==> src/rtl/spi_slave_word_if.sv <==
// SPI slave with clk-domain oversampling, all four CPOL/CPHA modes and multi-byte burst words.
// A single holding register buffers the next TX word; underrun and frame-error flags pulse.
module spi_slave_word_if #(
    parameter int unsigned WORD_BYTES  = 4,
    parameter int unsigned CPOL        = 0,
    parameter int unsigned CPHA        = 0,
    parameter int unsigned MSB_FIRST   = 1,
    parameter int unsigned SYNC_STAGES = 2
) (
    input  logic                      clk_i,
    input  logic                      rst_ni,
    input  logic                      sck_i,
    input  logic                      mosi_i,
    output logic                      miso_o,
    input  logic                      ssel_i,
    output logic [8*WORD_BYTES-1:0]   rx_word_o,
    output logic                      rx_valid_o,
    input  logic [8*WORD_BYTES-1:0]   tx_word_i,
    input  logic                      tx_load_i,
    output logic                      tx_ready_o,
    output logic                      tx_underrun_o,
    output logic                      frame_err_o,
    output logic                      busy_o
);

    localparam int unsigned W       = 8 * WORD_BYTES;
    localparam int unsigned CW      = $clog2(W);
    localparam logic        SckIdle = (CPOL != 0);
    localparam logic        Cpha1   = (CPHA != 0);
    localparam logic        MsbFst  = (MSB_FIRST != 0);

    typedef enum logic [1:0] {StIdle, StLoad, StShift} state_e;

    logic [SYNC_STAGES-1:0] sck_sync_q, mosi_sync_q, ssel_sync_q;
    logic                   sck_new, sck_old, mosi_s, ssel_s;
    logic                   rise, fall, sample_e, shift_e;

    state_e        state_q, state_d;
    logic [CW-1:0] cnt_q, cnt_d;
    logic [W-1:0]  rx_shift_q, rx_shift_d, tx_shift_q, tx_shift_d;
    logic [W-1:0]  rx_word_q, rx_word_d, hold_q, hold_d;
    logic [W-1:0]  rx_next, tx_next, word_ld;
    logic          miso_q, miso_d, rx_valid_q, rx_valid_d, tx_ready_q, tx_ready_d;
    logic          und_pend_q, und_pend_d, underrun_q, underrun_d, frame_err_q, frame_err_d;

    function automatic logic first_bit(input logic [W-1:0] x);
        return MsbFst ? x[W-1] : x[0];
    endfunction

    always_ff @(posedge clk_i or negedge rst_ni) begin
        if (!rst_ni) begin
            sck_sync_q  <= {SYNC_STAGES{SckIdle}};
            mosi_sync_q <= '0;
            ssel_sync_q <= '1;
        end else begin
            sck_sync_q  <= {sck_sync_q[SYNC_STAGES-2:0], sck_i};
            mosi_sync_q <= {mosi_sync_q[SYNC_STAGES-2:0], mosi_i};
            ssel_sync_q <= {ssel_sync_q[SYNC_STAGES-2:0], ssel_i};
        end
    end

    assign sck_new  = sck_sync_q[SYNC_STAGES-2];
    assign sck_old  = sck_sync_q[SYNC_STAGES-1];
    assign mosi_s   = mosi_sync_q[SYNC_STAGES-1];
    assign ssel_s   = ssel_sync_q[SYNC_STAGES-1];
    assign rise     = sck_new & ~sck_old;
    assign fall     = ~sck_new & sck_old;
    assign sample_e = (Cpha1 ^ SckIdle) ? fall : rise;
    assign shift_e  = (Cpha1 ^ SckIdle) ? rise : fall;

    always_comb begin
        state_d     = state_q;
        cnt_d       = cnt_q;
        rx_shift_d  = rx_shift_q;
        tx_shift_d  = tx_shift_q;
        rx_word_d   = rx_word_q;
        hold_d      = hold_q;
        miso_d      = miso_q;
        tx_ready_d  = tx_ready_q;
        und_pend_d  = und_pend_q;
        rx_valid_d  = 1'b0;
        underrun_d  = 1'b0;
        frame_err_d = 1'b0;
        rx_next     = MsbFst ? {rx_shift_q[W-2:0], mosi_s} : {mosi_s, rx_shift_q[W-1:1]};
        tx_next     = MsbFst ? {tx_shift_q[W-2:0], 1'b0} : {1'b0, tx_shift_q[W-1:1]};
        word_ld     = tx_ready_q ? '0 : hold_q;

        if (tx_load_i && tx_ready_q) begin
            hold_d     = tx_word_i;
            tx_ready_d = 1'b0;
        end

        unique case (state_q)
            StIdle: begin
                cnt_d      = '0;
                miso_d     = 1'b0;
                und_pend_d = 1'b0;
                if (!ssel_s) state_d = StLoad;
            end
            StLoad: begin
                tx_shift_d = word_ld;
                und_pend_d = tx_ready_q;
                if (!tx_ready_q) tx_ready_d = 1'b1;
                if (!Cpha1) miso_d = first_bit(word_ld);
                state_d = StShift;
            end
            StShift: begin
                if (ssel_s) begin
                    frame_err_d = (cnt_q != '0);
                    cnt_d       = '0;
                    miso_d      = 1'b0;
                    und_pend_d  = 1'b0;
                    state_d     = StIdle;
                end else begin
                    if (sample_e) begin
                        rx_shift_d = rx_next;
                        // Underrun is reported when the word actually starts clocking, so the
                        // speculative LOAD after a frame's last word stays silent.
                        if (cnt_q == '0 && und_pend_q) begin
                            underrun_d = 1'b1;
                            und_pend_d = 1'b0;
                        end
                        if (cnt_q == CW'(W - 1)) begin
                            rx_word_d  = rx_next;
                            rx_valid_d = 1'b1;
                            cnt_d      = '0;
                            state_d    = StLoad;
                        end else begin
                            cnt_d = cnt_q + CW'(1);
                        end
                    end
                    // Shift edges at count 0 never advance: bit 0 is already on the line
                    // (CPHA=0) or is presented here for the first time (CPHA=1).
                    if (shift_e) begin
                        if (cnt_q != '0) begin
                            tx_shift_d = tx_next;
                            miso_d     = first_bit(tx_next);
                        end else if (Cpha1) begin
                            miso_d = first_bit(tx_shift_q);
                        end
                    end
                end
            end
            default: state_d = StIdle;
        endcase
    end

    always_ff @(posedge clk_i or negedge rst_ni) begin
        if (!rst_ni) begin
            state_q     <= StIdle;
            cnt_q       <= '0;
            rx_shift_q  <= '0;
            tx_shift_q  <= '0;
            rx_word_q   <= '0;
            hold_q      <= '0;
            miso_q      <= 1'b0;
            tx_ready_q  <= 1'b1;
            und_pend_q  <= 1'b0;
            rx_valid_q  <= 1'b0;
            underrun_q  <= 1'b0;
            frame_err_q <= 1'b0;
        end else begin
            state_q     <= state_d;
            cnt_q       <= cnt_d;
            rx_shift_q  <= rx_shift_d;
            tx_shift_q  <= tx_shift_d;
            rx_word_q   <= rx_word_d;
            hold_q      <= hold_d;
            miso_q      <= miso_d;
            tx_ready_q  <= tx_ready_d;
            und_pend_q  <= und_pend_d;
            rx_valid_q  <= rx_valid_d;
            underrun_q  <= underrun_d;
            frame_err_q <= frame_err_d;
        end
    end

    assign miso_o        = miso_q;
    assign rx_word_o     = rx_word_q;
    assign rx_valid_o    = rx_valid_q;
    assign tx_ready_o    = tx_ready_q;
    assign tx_underrun_o = underrun_q;
    assign frame_err_o   = frame_err_q;
    assign busy_o        = ~ssel_s;

endmodule

==> config.mk <==
export PLATFORM = ihp-sg13g2
export DESIGN_NAME = spi_slave_word_if
export DESIGN_NICKNAME = d
export VERILOG_FILES = /design/src/rtl/spi_slave_word_if.sv
export SDC_FILE = /design/constraint.sdc
export NUM_CORES = 1
export LEC_CHECK = 0
export BUFFER_PORTS_ARGS = -buffer_cell sg13g2_buf_2
export CAP_MARGIN = 20
export CELL_PAD_IN_SITES_DETAIL_PLACEMENT = 1
export CELL_PAD_IN_SITES_GLOBAL_PLACEMENT = 1
export CORE_AREA = 22 22 182 185
export CTS_CLUSTER_SIZE = 4
export DETAILED_ROUTE_END_ITERATION = 16
export DIE_AREA = 0 0 204 207
export PLACE_DENSITY_LB_ADDON = 0.1
export REMOVE_ABC_BUFFERS = 1
export SLEW_MARGIN = 30
export SYNTH_ARGS = -nofsm -noshare
export SYNTH_HDL_FRONTEND = slang
export SYNTH_SLANG_ARGS = --single-unit
==> constraint.sdc <==
create_clock -name clk_i -period 1.96 [get_ports clk_i]
set_clock_uncertainty 0.15 [all_clocks]
set_input_delay 0.392 -clock clk_i [delete_from_list [all_inputs] [get_ports clk_i]]
set_output_delay 0.392 -clock clk_i [all_outputs]
set_load 0.03 [all_outputs]
==> summary.txt, run 1 <==
Cells and area
  – Synth-to-Final Area Change: 20.32%
  – Layout cell share with drive strength beyond 1: 23.57%
  – Diode count: 0
  – Finished Layout Cells: 628
  – Layout filler cell count: 1483
  – Layout Nets: 653

Setup path
  – Worst path top cell family by delay: buffers and inverters
  – Max incr delay on CP: 0.26 ns
  – Crit path capture type: flop
  – Setup crit start kind: flop
  – Critical path arrival: 1.69 ns
  – Top cell by count, worst path: buf_1
  – CP Data Required Time: 2.06 ns
  – CP cell instances: nand3b_1 -> or2_1 -> o21ai_1 -> buf_1 -> buf_1 -> mux2_1
  – CP Buf/Inv Count: 2
  – Worst Setup Path Type: reg -> reg
  – Slowest CP cell: buf_1
  – Largest fanout on the critical path: 8

Synthesis
  – Syn Area/Cell: 24.82 um2
  – Most frequent cell after synthesis: dfrbpq_1
  – Cells after Synth: 453
  – Largest area contributor in the netlist: dfrbpq_1
  – Synth Flop Type: dfrbpq_1
  – Largest cells by area after synthesis: dfrbpq_1 (63%), mux2_1 (20%), o21ai_1 (3.6%)
  – Post-synth cell types: 26
  – Yosys reg bits: 145
  – Register area share after synthesis: 63.18%
  – Most frequent cells after synthesis: dfrbpq_1 (145), mux2_1 (123), o21ai_1 (45)
  – Synth warn: 1
  – Mapped Area: 11240 um2
  – Area share of the largest cell type after synthesis: 63.18%

Global route
  – Largest net degree at the start of global routing: 17
  – First-pass GRT wire length: 28690 um
  – Vias in the first global route: 4278
  – GRT Total Usage: 5.881%
  – GR Overflow Total: 0
  – Initial antenna violation count: 0

STA
  – Unrepaired setup endpoints after global routing: no
  – Setup TNS: 0 ns
  – Achievable frequency: 627.9 MHz
  – Post-layout min period: 1.593 ns
  – Final Max Slew Viols: 0
  – Max-fanout violation count: 1
  – Max transition margin: 87.86%
  – Final Hold Viols: 0
  – Setup Viol. Count Final: 0
  – Tcrit/Tclk final: 81.26%
  – Worst-Margin Slew: 0.3045 ns

Pwr
  – Cell leakage power: 798.3 nW
  – Maximum vdd drop: 7502 uV
  – Pwr Total: 10.04 mW
  – PD cells: 742.5 nW/um2

Clock network
  – Clock transition at the registers of the reported paths: 0.03 ns
  – Cts hold-fix bufs: 3
  – Sink Count: 145
  – Clock buffer depth: 3
  – Post-cts resize count: 0
  – Post-CTS setup repair buffer count: 0
  – CTS buffer count: 49
  – Root buf cell: buf_8
  – Worst-Skew Late Latency: 0.37 ns
  – H-tree depth: 5
  – CTS tree: built

Drt
  – Routed length per instance: 28.27 um
  – Drt first pass iters: 4
  – Metal2 layer wirelength in the final routing: 9703 um
  – DR WL Metal4: 66 um
  – DR iter-0 viols: 136
  – Routed vias: 3730
  – WL Metal3: 7983 um
  – Final wirelength: 17750 um
  – Vias per Instance: 5.939
  – Post-route ant nets: 0
  – Residual DRC: 0

Die
  – Die height: 207 um
  – Top-level I/O count: 76
  – Core Region: 25380 um2
  – TAP cells: 0
  – Initial Util: 44.31%
  – Site Rows: 42
  – Die Area: 42230 um2
  – Die width: 204 um

Run status
  – Status: complete, but fails checks
  – Failing checks: fanout limit

Run
  – Max-cap violations: 0

Place
  – Placed insts: 561
  – RePlAce Congestion: 0.5152
  – IO buf count: 75
  – Post-DP HPWL: 13070 um

Hold path
  – Hold Crit Class: reg -> reg
-- registers in the layout, indices dropped and copies added, names as in the netlist --
name and flops:
state_q 2, miso_o 1, mosi_sync_q 2, hold_q 32, rx_word_o 32, tx_shift_q 31
frame_err_o 1, ssel_sync_q 2, und_pend_q 1, rx_valid_o 1, sck_sync_q 2, tx_ready_o 1
tx_underrun_o 1, rx_shift_q 31, cnt_q 5
-- layout by cell type (no fill, tap or decap), types with 7 or more instances in the layout --
cell	n
inv_1	50
buf_8	36
nand3_1	33
o21ai_1	45
buf_16	16
buf_1	48
buf_2	88
dfrbpq_1	145
nand2_1	7
mux2_1	123
-- cells by family (layout without fill, tap and decap cells) --
family                 count (synthesis)  in the layout  synth area share (%)
buffers and inverters                 68            243                 7.003
muxes                                127            127                 20.56
AOI/OAI and AO/OA                     51             51                 4.179
and+or+nand+nor                       62             62                 5.083
DFF                                  145            145                 63.18
-- layout make-up --
class	count	area [um2]	area share, %
clock buffers	49	1504	11.12
repair buffers	144	1295	9.576
flip-flops and latches	145	7103	52.51
multi-input cells	240	3353	24.79
inverters	35	190.5	1.408
clock inverters	15	81.65	0.6035
-- final timing paths --
kind,from,to,slack [ns],cells past startpoint
min in group asynchronous,rst_ni,hold_q[13]$_DFFE_PN0P_,0.28,2
worst min-delay path,mosi_sync_q[0]$_DFF_PN0_,mosi_sync_q[1]$_DFF_PN0_,0.04,0
max in group asynchronous,rst_ni,rx_word_o[10]$_DFFE_PN0P_,1.01,3
worst min register to register,mosi_sync_q[0]$_DFF_PN0_,mosi_sync_q[1]$_DFF_PN0_,0.04,0
worst max register to register,state_q[1]$_DFFE_PN0P_,tx_shift_q[16]$_DFFE_PN0P_,0.37,6
worst max-delay path,state_q[1]$_DFFE_PN0P_,tx_shift_q[16]$_DFFE_PN0P_,0.37,6
-- worst register-to-register path, stage by stage, from the launching register on --
cell      delay (ns)
dfrbpq_1        0.25
nand3b_1        0.13
or2_1           0.13
o21ai_1         0.11
buf_1           0.22
buf_1           0.27
mux2_1          0.21
-- power breakdown --
group	switching [mW]	internal, mW
logic	0.673	0.743
registers	0.248	4.92
clock network	1.02	2.44
total	1.94	8.11
-- layer usage --
metal | share of wire, % | vias to the layer above | global-route usage, %
Metal5 | 0 | - | 0
Metal4 | 0.37 | 0 | 0
Metal1 | - | 2038 | -
Metal2 | 55 | 1673 | 14.67
Metal3 | 45 | 19 | 9.469
-- metrics by stage --
stage / area (um2) / setup slack [ns] / utilization, % / hold WS (ns)
after floorplan: 10650 / -0.4829 / - / 0.03358
after global placement: 11890 / 0.3880 / 46.87 / 0.03639
after detailed placement: 11890 / 0.3357 / 46.87 / 0.03795
after CTS: 13530 / 0.3125 / 53.31 / 0.04350
after global routing: 13530 / 0.2288 / 53.31 / 0.03437
final: 13530 / 0.3674 / 53.31 / 0.04307
Note: power is estimated with default switching activity, not from simulation.
==> run 2, diff against run 1 <==
--- a/config.mk
+++ b/config.mk
@@ -9,10 +9,10 @@
 export CAP_MARGIN = 20
 export CELL_PAD_IN_SITES_DETAIL_PLACEMENT = 1
 export CELL_PAD_IN_SITES_GLOBAL_PLACEMENT = 1
-export CORE_AREA = 22 22 182 185
+export CORE_AREA = 22 22 183 186
 export CTS_CLUSTER_SIZE = 4
 export DETAILED_ROUTE_END_ITERATION = 16
-export DIE_AREA = 0 0 204 207
+export DIE_AREA = 0 0 205 208
 export PLACE_DENSITY_LB_ADDON = 0.1
 export REMOVE_ABC_BUFFERS = 1
 export SLEW_MARGIN = 30
==> constraint.sdc (replaced) <==
create_clock -name clk_i -period 1.3 [get_ports clk_i]
set_clock_uncertainty 0.15 [all_clocks]
set_input_delay 0.26 -clock clk_i [delete_from_list [all_inputs] [get_ports clk_i]]
set_output_delay 0.26 -clock clk_i [all_outputs]
set_load 0.03 [all_outputs]
==> summary.txt, run 2 (synthesized netlist as in run 1, its figures left out) <==
Global route
  – GR Util Metal2: 15.02%
  – First-pass GRT wire length: 29710 um
  – Gr busiest metal: Metal2
  – Vias in the first global route: 4496
  – Initial antenna violation count: 0
  – GRT Total Usage: 6.042%
  – GR Overflow Total: 0
  – Routing usage on Metal3: 9.779%
  – Metal4 Resource Use GR: 0%
  – Largest net degree at the start of global routing: 17

Cells and area
  – Layout Nets: 716
  – Area taken by multi-input logic gates: 3364 um2
  – FF+latch area: 7107 um2
  – Post-layout util: 56.18%
  – Commonest non-fill, non-tap cell in the layout: dfrbpq_1
  – Synth-to-Final Area Change: 30.60%
  – Finished Layout Cells: 691
  – Layout cell share with drive strength beyond 1: 26.92%
  – Diode count: 0
  – Commonest cells after routing, fill and taps aside: dfrbpq_1 (143), mux2_1 (123), buf_2 (96)
  – Layout filler cell count: 1498

Place
  – Pre-CTS setup slack: -0.02421 ns
  – IO buf count: 75
  – Post-DP HPWL: 13270 um
  – Placed insts: 576
  – RePlAce Congestion: 0.5030

Clock network
  – CTS tree: built
  – H-tree depth: 5
  – CTS buffer count: 49
  – Worst-Skew Late Latency: 0.37 ns
  – Sink Count: 145
  – Clock transition at the registers of the reported paths: 0.03 ns
  – Root buf cell: buf_8
  – Clock buffer depth: 3

Drt
  – Post-route ant nets: 0
  – Routed vias: 3933
  – Drt first pass iters: 4
  – Final wirelength: 18570 um
  – Residual DRC: 0
  – Routed length per instance: 26.88 um
  – DR iter-0 viols: 124
  – Vias per Instance: 5.692

Die
  – Die width: 205 um
  – Core Region: 26140 um2
  – Top-level I/O count: 76
  – TAP cells: 0
  – Die height: 208 um
  – Site Rows: 43
  – Initial Util: 43.02%
  – Die Area: 42640 um2

Setup path
  – Slowest CP cell: dfrbpq_2
  – Setup crit start kind: flop
  – Crit path depth: 6
  – CP cell instances: and3_1 -> nand3_1 -> nor3_2 -> buf_2 -> buf_8 -> mux2_2
  – Worst path top cell family by delay: simple AND/OR/NAND/NOR gates
  – Worst Setup Path Type: reg -> reg
  – Critical path arrival: 1.34 ns
  – Max incr delay on CP: 0.19 ns
  – Crit path capture type: flop
  – Largest fanout on the critical path: 8
  – Worst r2r path cells: 6
  – CP Data Required Time: 1.40 ns
  – CP Buf/Inv Count: 2

STA
  – Worst-Margin Slew: 0.2031 ns
  – Max-fanout violation count: 1
  – Tcrit/Tclk final: 95.65%
  – Achievable frequency: 804.2 MHz
  – Post-layout min period: 1.243 ns
  – Final Max Slew Viols: 0
  – Max transition margin: 91.90%
  – Final Hold Viols: 0
  – Final WS setup: 0.05659 ns
  – Setup Viol. Count Final: 0

Run status
  – Failing checks: fanout limit
  – Status: complete, but fails checks

Pwr
  – PD cells: 1061 nW/um2
  – Maximum vdd drop: 7186 uV
  – Cell leakage power: 794.3 nW

Hold path
  – Hold path cells: 0
  – Hold Crit Class: reg -> reg

Run
  – Max-cap violations: 0
run 2: cell types whose count changed in the layout (fill, tap and decap cells not counted), moves of 4 or more:
cell / before / now
dlygate4sd3_1: 3 / 36
buf_8: 36 / 56
buf_2: 88 / 96
buf_4: 2 / 8
buf_1: 48 / 44
run 2: report_power, final:
part	total [mW]	internal (mW)	switching (mW)
registers	7.78	7.43	0.356
logic	2.55	1.48	1.07
clock network	5.24	3.68	1.56
total	15.6	12.6	2.99
run 2: final timing paths:
check                           slack (ns)                        end                     start
worst min-delay path                  0.05   mosi_sync_q[1]$_DFF_PN0_  mosi_sync_q[0]$_DFF_PN0_
worst max register to register        0.06  rx_word_o[25]$_DFFE_PN0P_      cnt_q[2]$_DFFE_PN0P_
min in group asynchronous             0.36     hold_q[11]$_DFFE_PN0P_                    rst_ni
max in group asynchronous             0.27     hold_q[19]$_DFFE_PN0P_                    rst_ni
worst max-delay path                  0.06  rx_word_o[25]$_DFFE_PN0P_      cnt_q[2]$_DFFE_PN0P_
worst min register to register        0.05   mosi_sync_q[1]$_DFF_PN0_  mosi_sync_q[0]$_DFF_PN0_
run 2: per-stage QoR:
stage | cell area, um2 | hold slack (ns) | total power, mW | setup TNS (ns)
after global placement | 12340 | 0.03492 | 10.19 | 0
after floorplan | 10650 | 0.03358 | 9.375 | -121.43
final | 14680 | 0.05406 | 15.58 | 0
after CTS | 14550 | 0.04261 | 15.65 | 0
after detailed placement | 12340 | 0.03548 | 10.24 | -0.2182
after global routing | 14680 | 0.05963 | 16.26 | -0.04138
run 2: cell type report:
type,count,share of cell area (%)
Clock buffer,49,10.24
Clock inverter,15,0.5560
Inverter,35,1.297
Multi-Input combinational cell,240,22.91
Sequential cell,145,48.40
Timing Repair Buffer,207,16.59
run 2: repair_timing:
item                                   4_1_cts  5_1_grt
hold buffers                                36        0
endpoints found under the hold margin       38        0
setup endpoints to repair                   18       48
pin swaps                                    0        6
resized for setup                            7        7
setup buffers                                1       14
cloned                                       0        0
run 2: metal layers:
metal / up-vias / wire (um) / share of wire [%]
Metal2: 1767 / 10280 / 55
Metal1: 2153 / - / -
Metal3: 13 / 8159 / 44
Metal5: - / 0 / 0
Metal4: 0 / 128 / 0.69
==> run 3, diff against run 2 <==
--- a/config.mk
+++ b/config.mk
@@ -9,10 +9,11 @@
 export CAP_MARGIN = 20
 export CELL_PAD_IN_SITES_DETAIL_PLACEMENT = 1
 export CELL_PAD_IN_SITES_GLOBAL_PLACEMENT = 1
-export CORE_AREA = 22 22 183 186
+export CORE_AREA = 22 22 182 185
 export CTS_CLUSTER_SIZE = 4
 export DETAILED_ROUTE_END_ITERATION = 16
-export DIE_AREA = 0 0 205 208
+export DIE_AREA = 0 0 204 207
+export MAX_ROUTING_LAYER = Metal4
 export PLACE_DENSITY_LB_ADDON = 0.1
 export REMOVE_ABC_BUFFERS = 1
 export SLEW_MARGIN = 30
==> constraint.sdc (replaced) <==
create_clock -name clk_i -period 1.6 [get_ports clk_i]
set_clock_uncertainty 0.15 [all_clocks]
set_input_delay 0.32 -clock clk_i [delete_from_list [all_inputs] [get_ports clk_i]]
set_output_delay 0.32 -clock clk_i [all_outputs]
set_load 0.03 [all_outputs]
==> summary.txt, run 3 (synthesized netlist as in run 1, its figures left out) <==
STA
  – Setup TNS: 0 ns
  – Final Hold Viols: 0
  – Max-fanout violation count: 1
  – Unrepaired setup endpoints after global routing: no
  – Setup Viol. Count Final: 0
  – Max transition margin: 91.10%
  – Achievable frequency: 681.1 MHz
  – Final WS setup: 0.1317 ns
  – Final hold slack: 0.04603 ns
  – Final Max Slew Viols: 0
  – Tcrit/Tclk final: 91.77%
  – Post-layout min period: 1.468 ns
  – Worst-Margin Slew: 0.2231 ns

Hold path
  – Hold path cells: 0
  – HP Start: mosi_sync_q[0]$_DFF_PN0_
  – Hold Crit Class: reg -> reg
  – Hold EP: mosi_sync_q[1]$_DFF_PN0_

Clock network
  – H-tree depth: 5
  – CTS tree: built
  – Root buf cell: buf_8
  – Worst-Skew Late Latency: 0.37 ns
  – Sink Count: 145
  – Post-CTS setup repair buffer count: 0
  – CTS buffer count: 49
  – Clock buffer depth: 3
  – Clock transition at the registers of the reported paths: 0.02 ns

Die
  – Die height: 207 um
  – TAP cells: 0
  – Die width: 204 um
  – Die Area: 42230 um2
  – Core Region: 25380 um2
  – Initial Util: 44.31%
  – Top-level I/O count: 76
  – Site Rows: 42

Setup path
  – Crit path capture type: flop
  – Largest fanout on the critical path: 8
  – Worst reg2reg setup slack: 0.13 ns
  – Worst reg2reg path startpoint: cnt_q[1]$_DFFE_PN0P_
  – R2R Path End: rx_word_o[4]$_DFFE_PN0P_
  – CP Data Required Time: 1.70 ns
  – Worst r2r path cells: 6
  – Setup crit start kind: flop
  – Critical path arrival: 1.57 ns
  – Worst Setup Path Type: reg -> reg

Drt
  – Routed length per instance: 27.93 um
  – DR iter-0 viols: 114
  – Vias per Instance: 5.788
  – Final wirelength: 18830 um
  – Routed vias: 3901
  – Post-route ant nets: 0
  – Residual DRC: 0
  – Drt first pass iters: 4

Place
  – RePlAce Congestion: 0.6464
  – Placed insts: 574
  – Pre-CTS setup slack: 0.1169 ns
  – Post-DP HPWL: 13430 um
  – Post-DP Area: 12020 um2
  – IO buf count: 75

Pwr
  – Clk pwr share: 34.3%
  – Cell leakage power: 762.5 nW
  – Sequential share of power: 50.7%
  – Internal Pwr Total: 10.04 mW
  – Switch share: 19.56%
  – PD cells: 879.5 nW/um2
  – Proportion of power drawn by combinational gates: 15.0%
  – Maximum vdd drop: 6304 uV
  – Sw Pwr: 2.442 mW
  – Pwr Total: 12.48 mW

Cells and area
  – Commonest cells after routing, fill and taps aside: dfrbpq_1 (145), mux2_1 (123), buf_2 (96)
  – Layout cell share with drive strength beyond 1: 23.29%
  – FF+latch area: 7103 um2
  – Commonest non-fill, non-tap cell in the layout: dfrbpq_1
  – Synth-to-Final Area Change: 26.22%
  – Layout Nets: 699
  – Diode count: 0
  – Layout filler cell count: 1483
  – Area taken by multi-input logic gates: 3353 um2
  – Post-layout util: 55.93%
  – Cell area after layout: 14190 um2
  – Finished Layout Cells: 674

Run
  – Max-cap violations: 0

Global route
  – GR Overflow Total: 0
  – Initial antenna violation count: 0
  – Largest net degree at the start of global routing: 17
  – GRT Total Usage: 8.612%
  – Vias in the first global route: 4530
  – First-pass GRT wire length: 30180 um

Run status
  – Status: complete, but fails checks
  – Failing checks: fanout limit
## run 3: how the worst max path moves through the flow
stage | from | slack [ns] | cells past startpoint | end
floorplan | ssel_sync_q[1]$_DFF_PN1_ | -0.84 | 4 | tx_shift_q[10]$_DFFE_PN0P_
global placement | cnt_q[1]$_DFFE_PN0P_ | 0.18 | 6 | rx_word_o[1]$_DFFE_PN0P_
detailed placement | cnt_q[1]$_DFFE_PN0P_ | 0.12 | 6 | rx_word_o[4]$_DFFE_PN0P_
CTS | cnt_q[1]$_DFFE_PN0P_ | 0.11 | 6 | rx_word_o[1]$_DFFE_PN0P_
global route | cnt_q[1]$_DFFE_PN0P_ | 0.02 | 6 | rx_word_o[4]$_DFFE_PN0P_
finish | cnt_q[1]$_DFFE_PN0P_ | 0.13 | 6 | rx_word_o[4]$_DFFE_PN0P_
## run 3: metal layers
| layer | GRT usage (%) | vias up | routed length (um) |
|---|---|---|---|
| Metal4 | 0 | 0 | 46 |
| Metal1 | - | 2113 | - |
| Metal3 | 9.712 | 15 | 8087 |
| Metal5 | - | - | 0 |
| Metal2 | 15.78 | 1773 | 10690 |
## run 3: power groups by stage
stage	Sequential (mW)	Clock, mW	Combinational [mW]
2_1_floorplan	6.31	0	1.30
3_3_place_gp	6.36	0	1.78
3_5_place_dp	6.37	0	1.84
4_1_cts	6.34	4.33	1.89
5_1_grt	6.41	4.52	2.08
6_report	6.32	4.28	1.88
## run 3: final cells by class
class	instances	area share [%]
clock inverter	15	0.5753
multi-input combinational	240	23.63
timing repair buffer	190	13.81
inverter	35	1.342
sequential	145	50.05
clock buffer	49	10.60
## run 3: worst max-delay path: stages, from the launching register on
cell and delay [ns]:
dfrbpq_1 0.24, and3_1 0.20, nand3_1 0.18, nor3_2 0.12, buf_8 0.12, buf_2 0.16
mux2_1 0.19
## run 3: timing repair
action	4_1_cts	5_1_grt
endpoints found under the setup margin	0	0
resized for setup	0	0
hold endpoints to repair	36	0
hold buffers	36	0
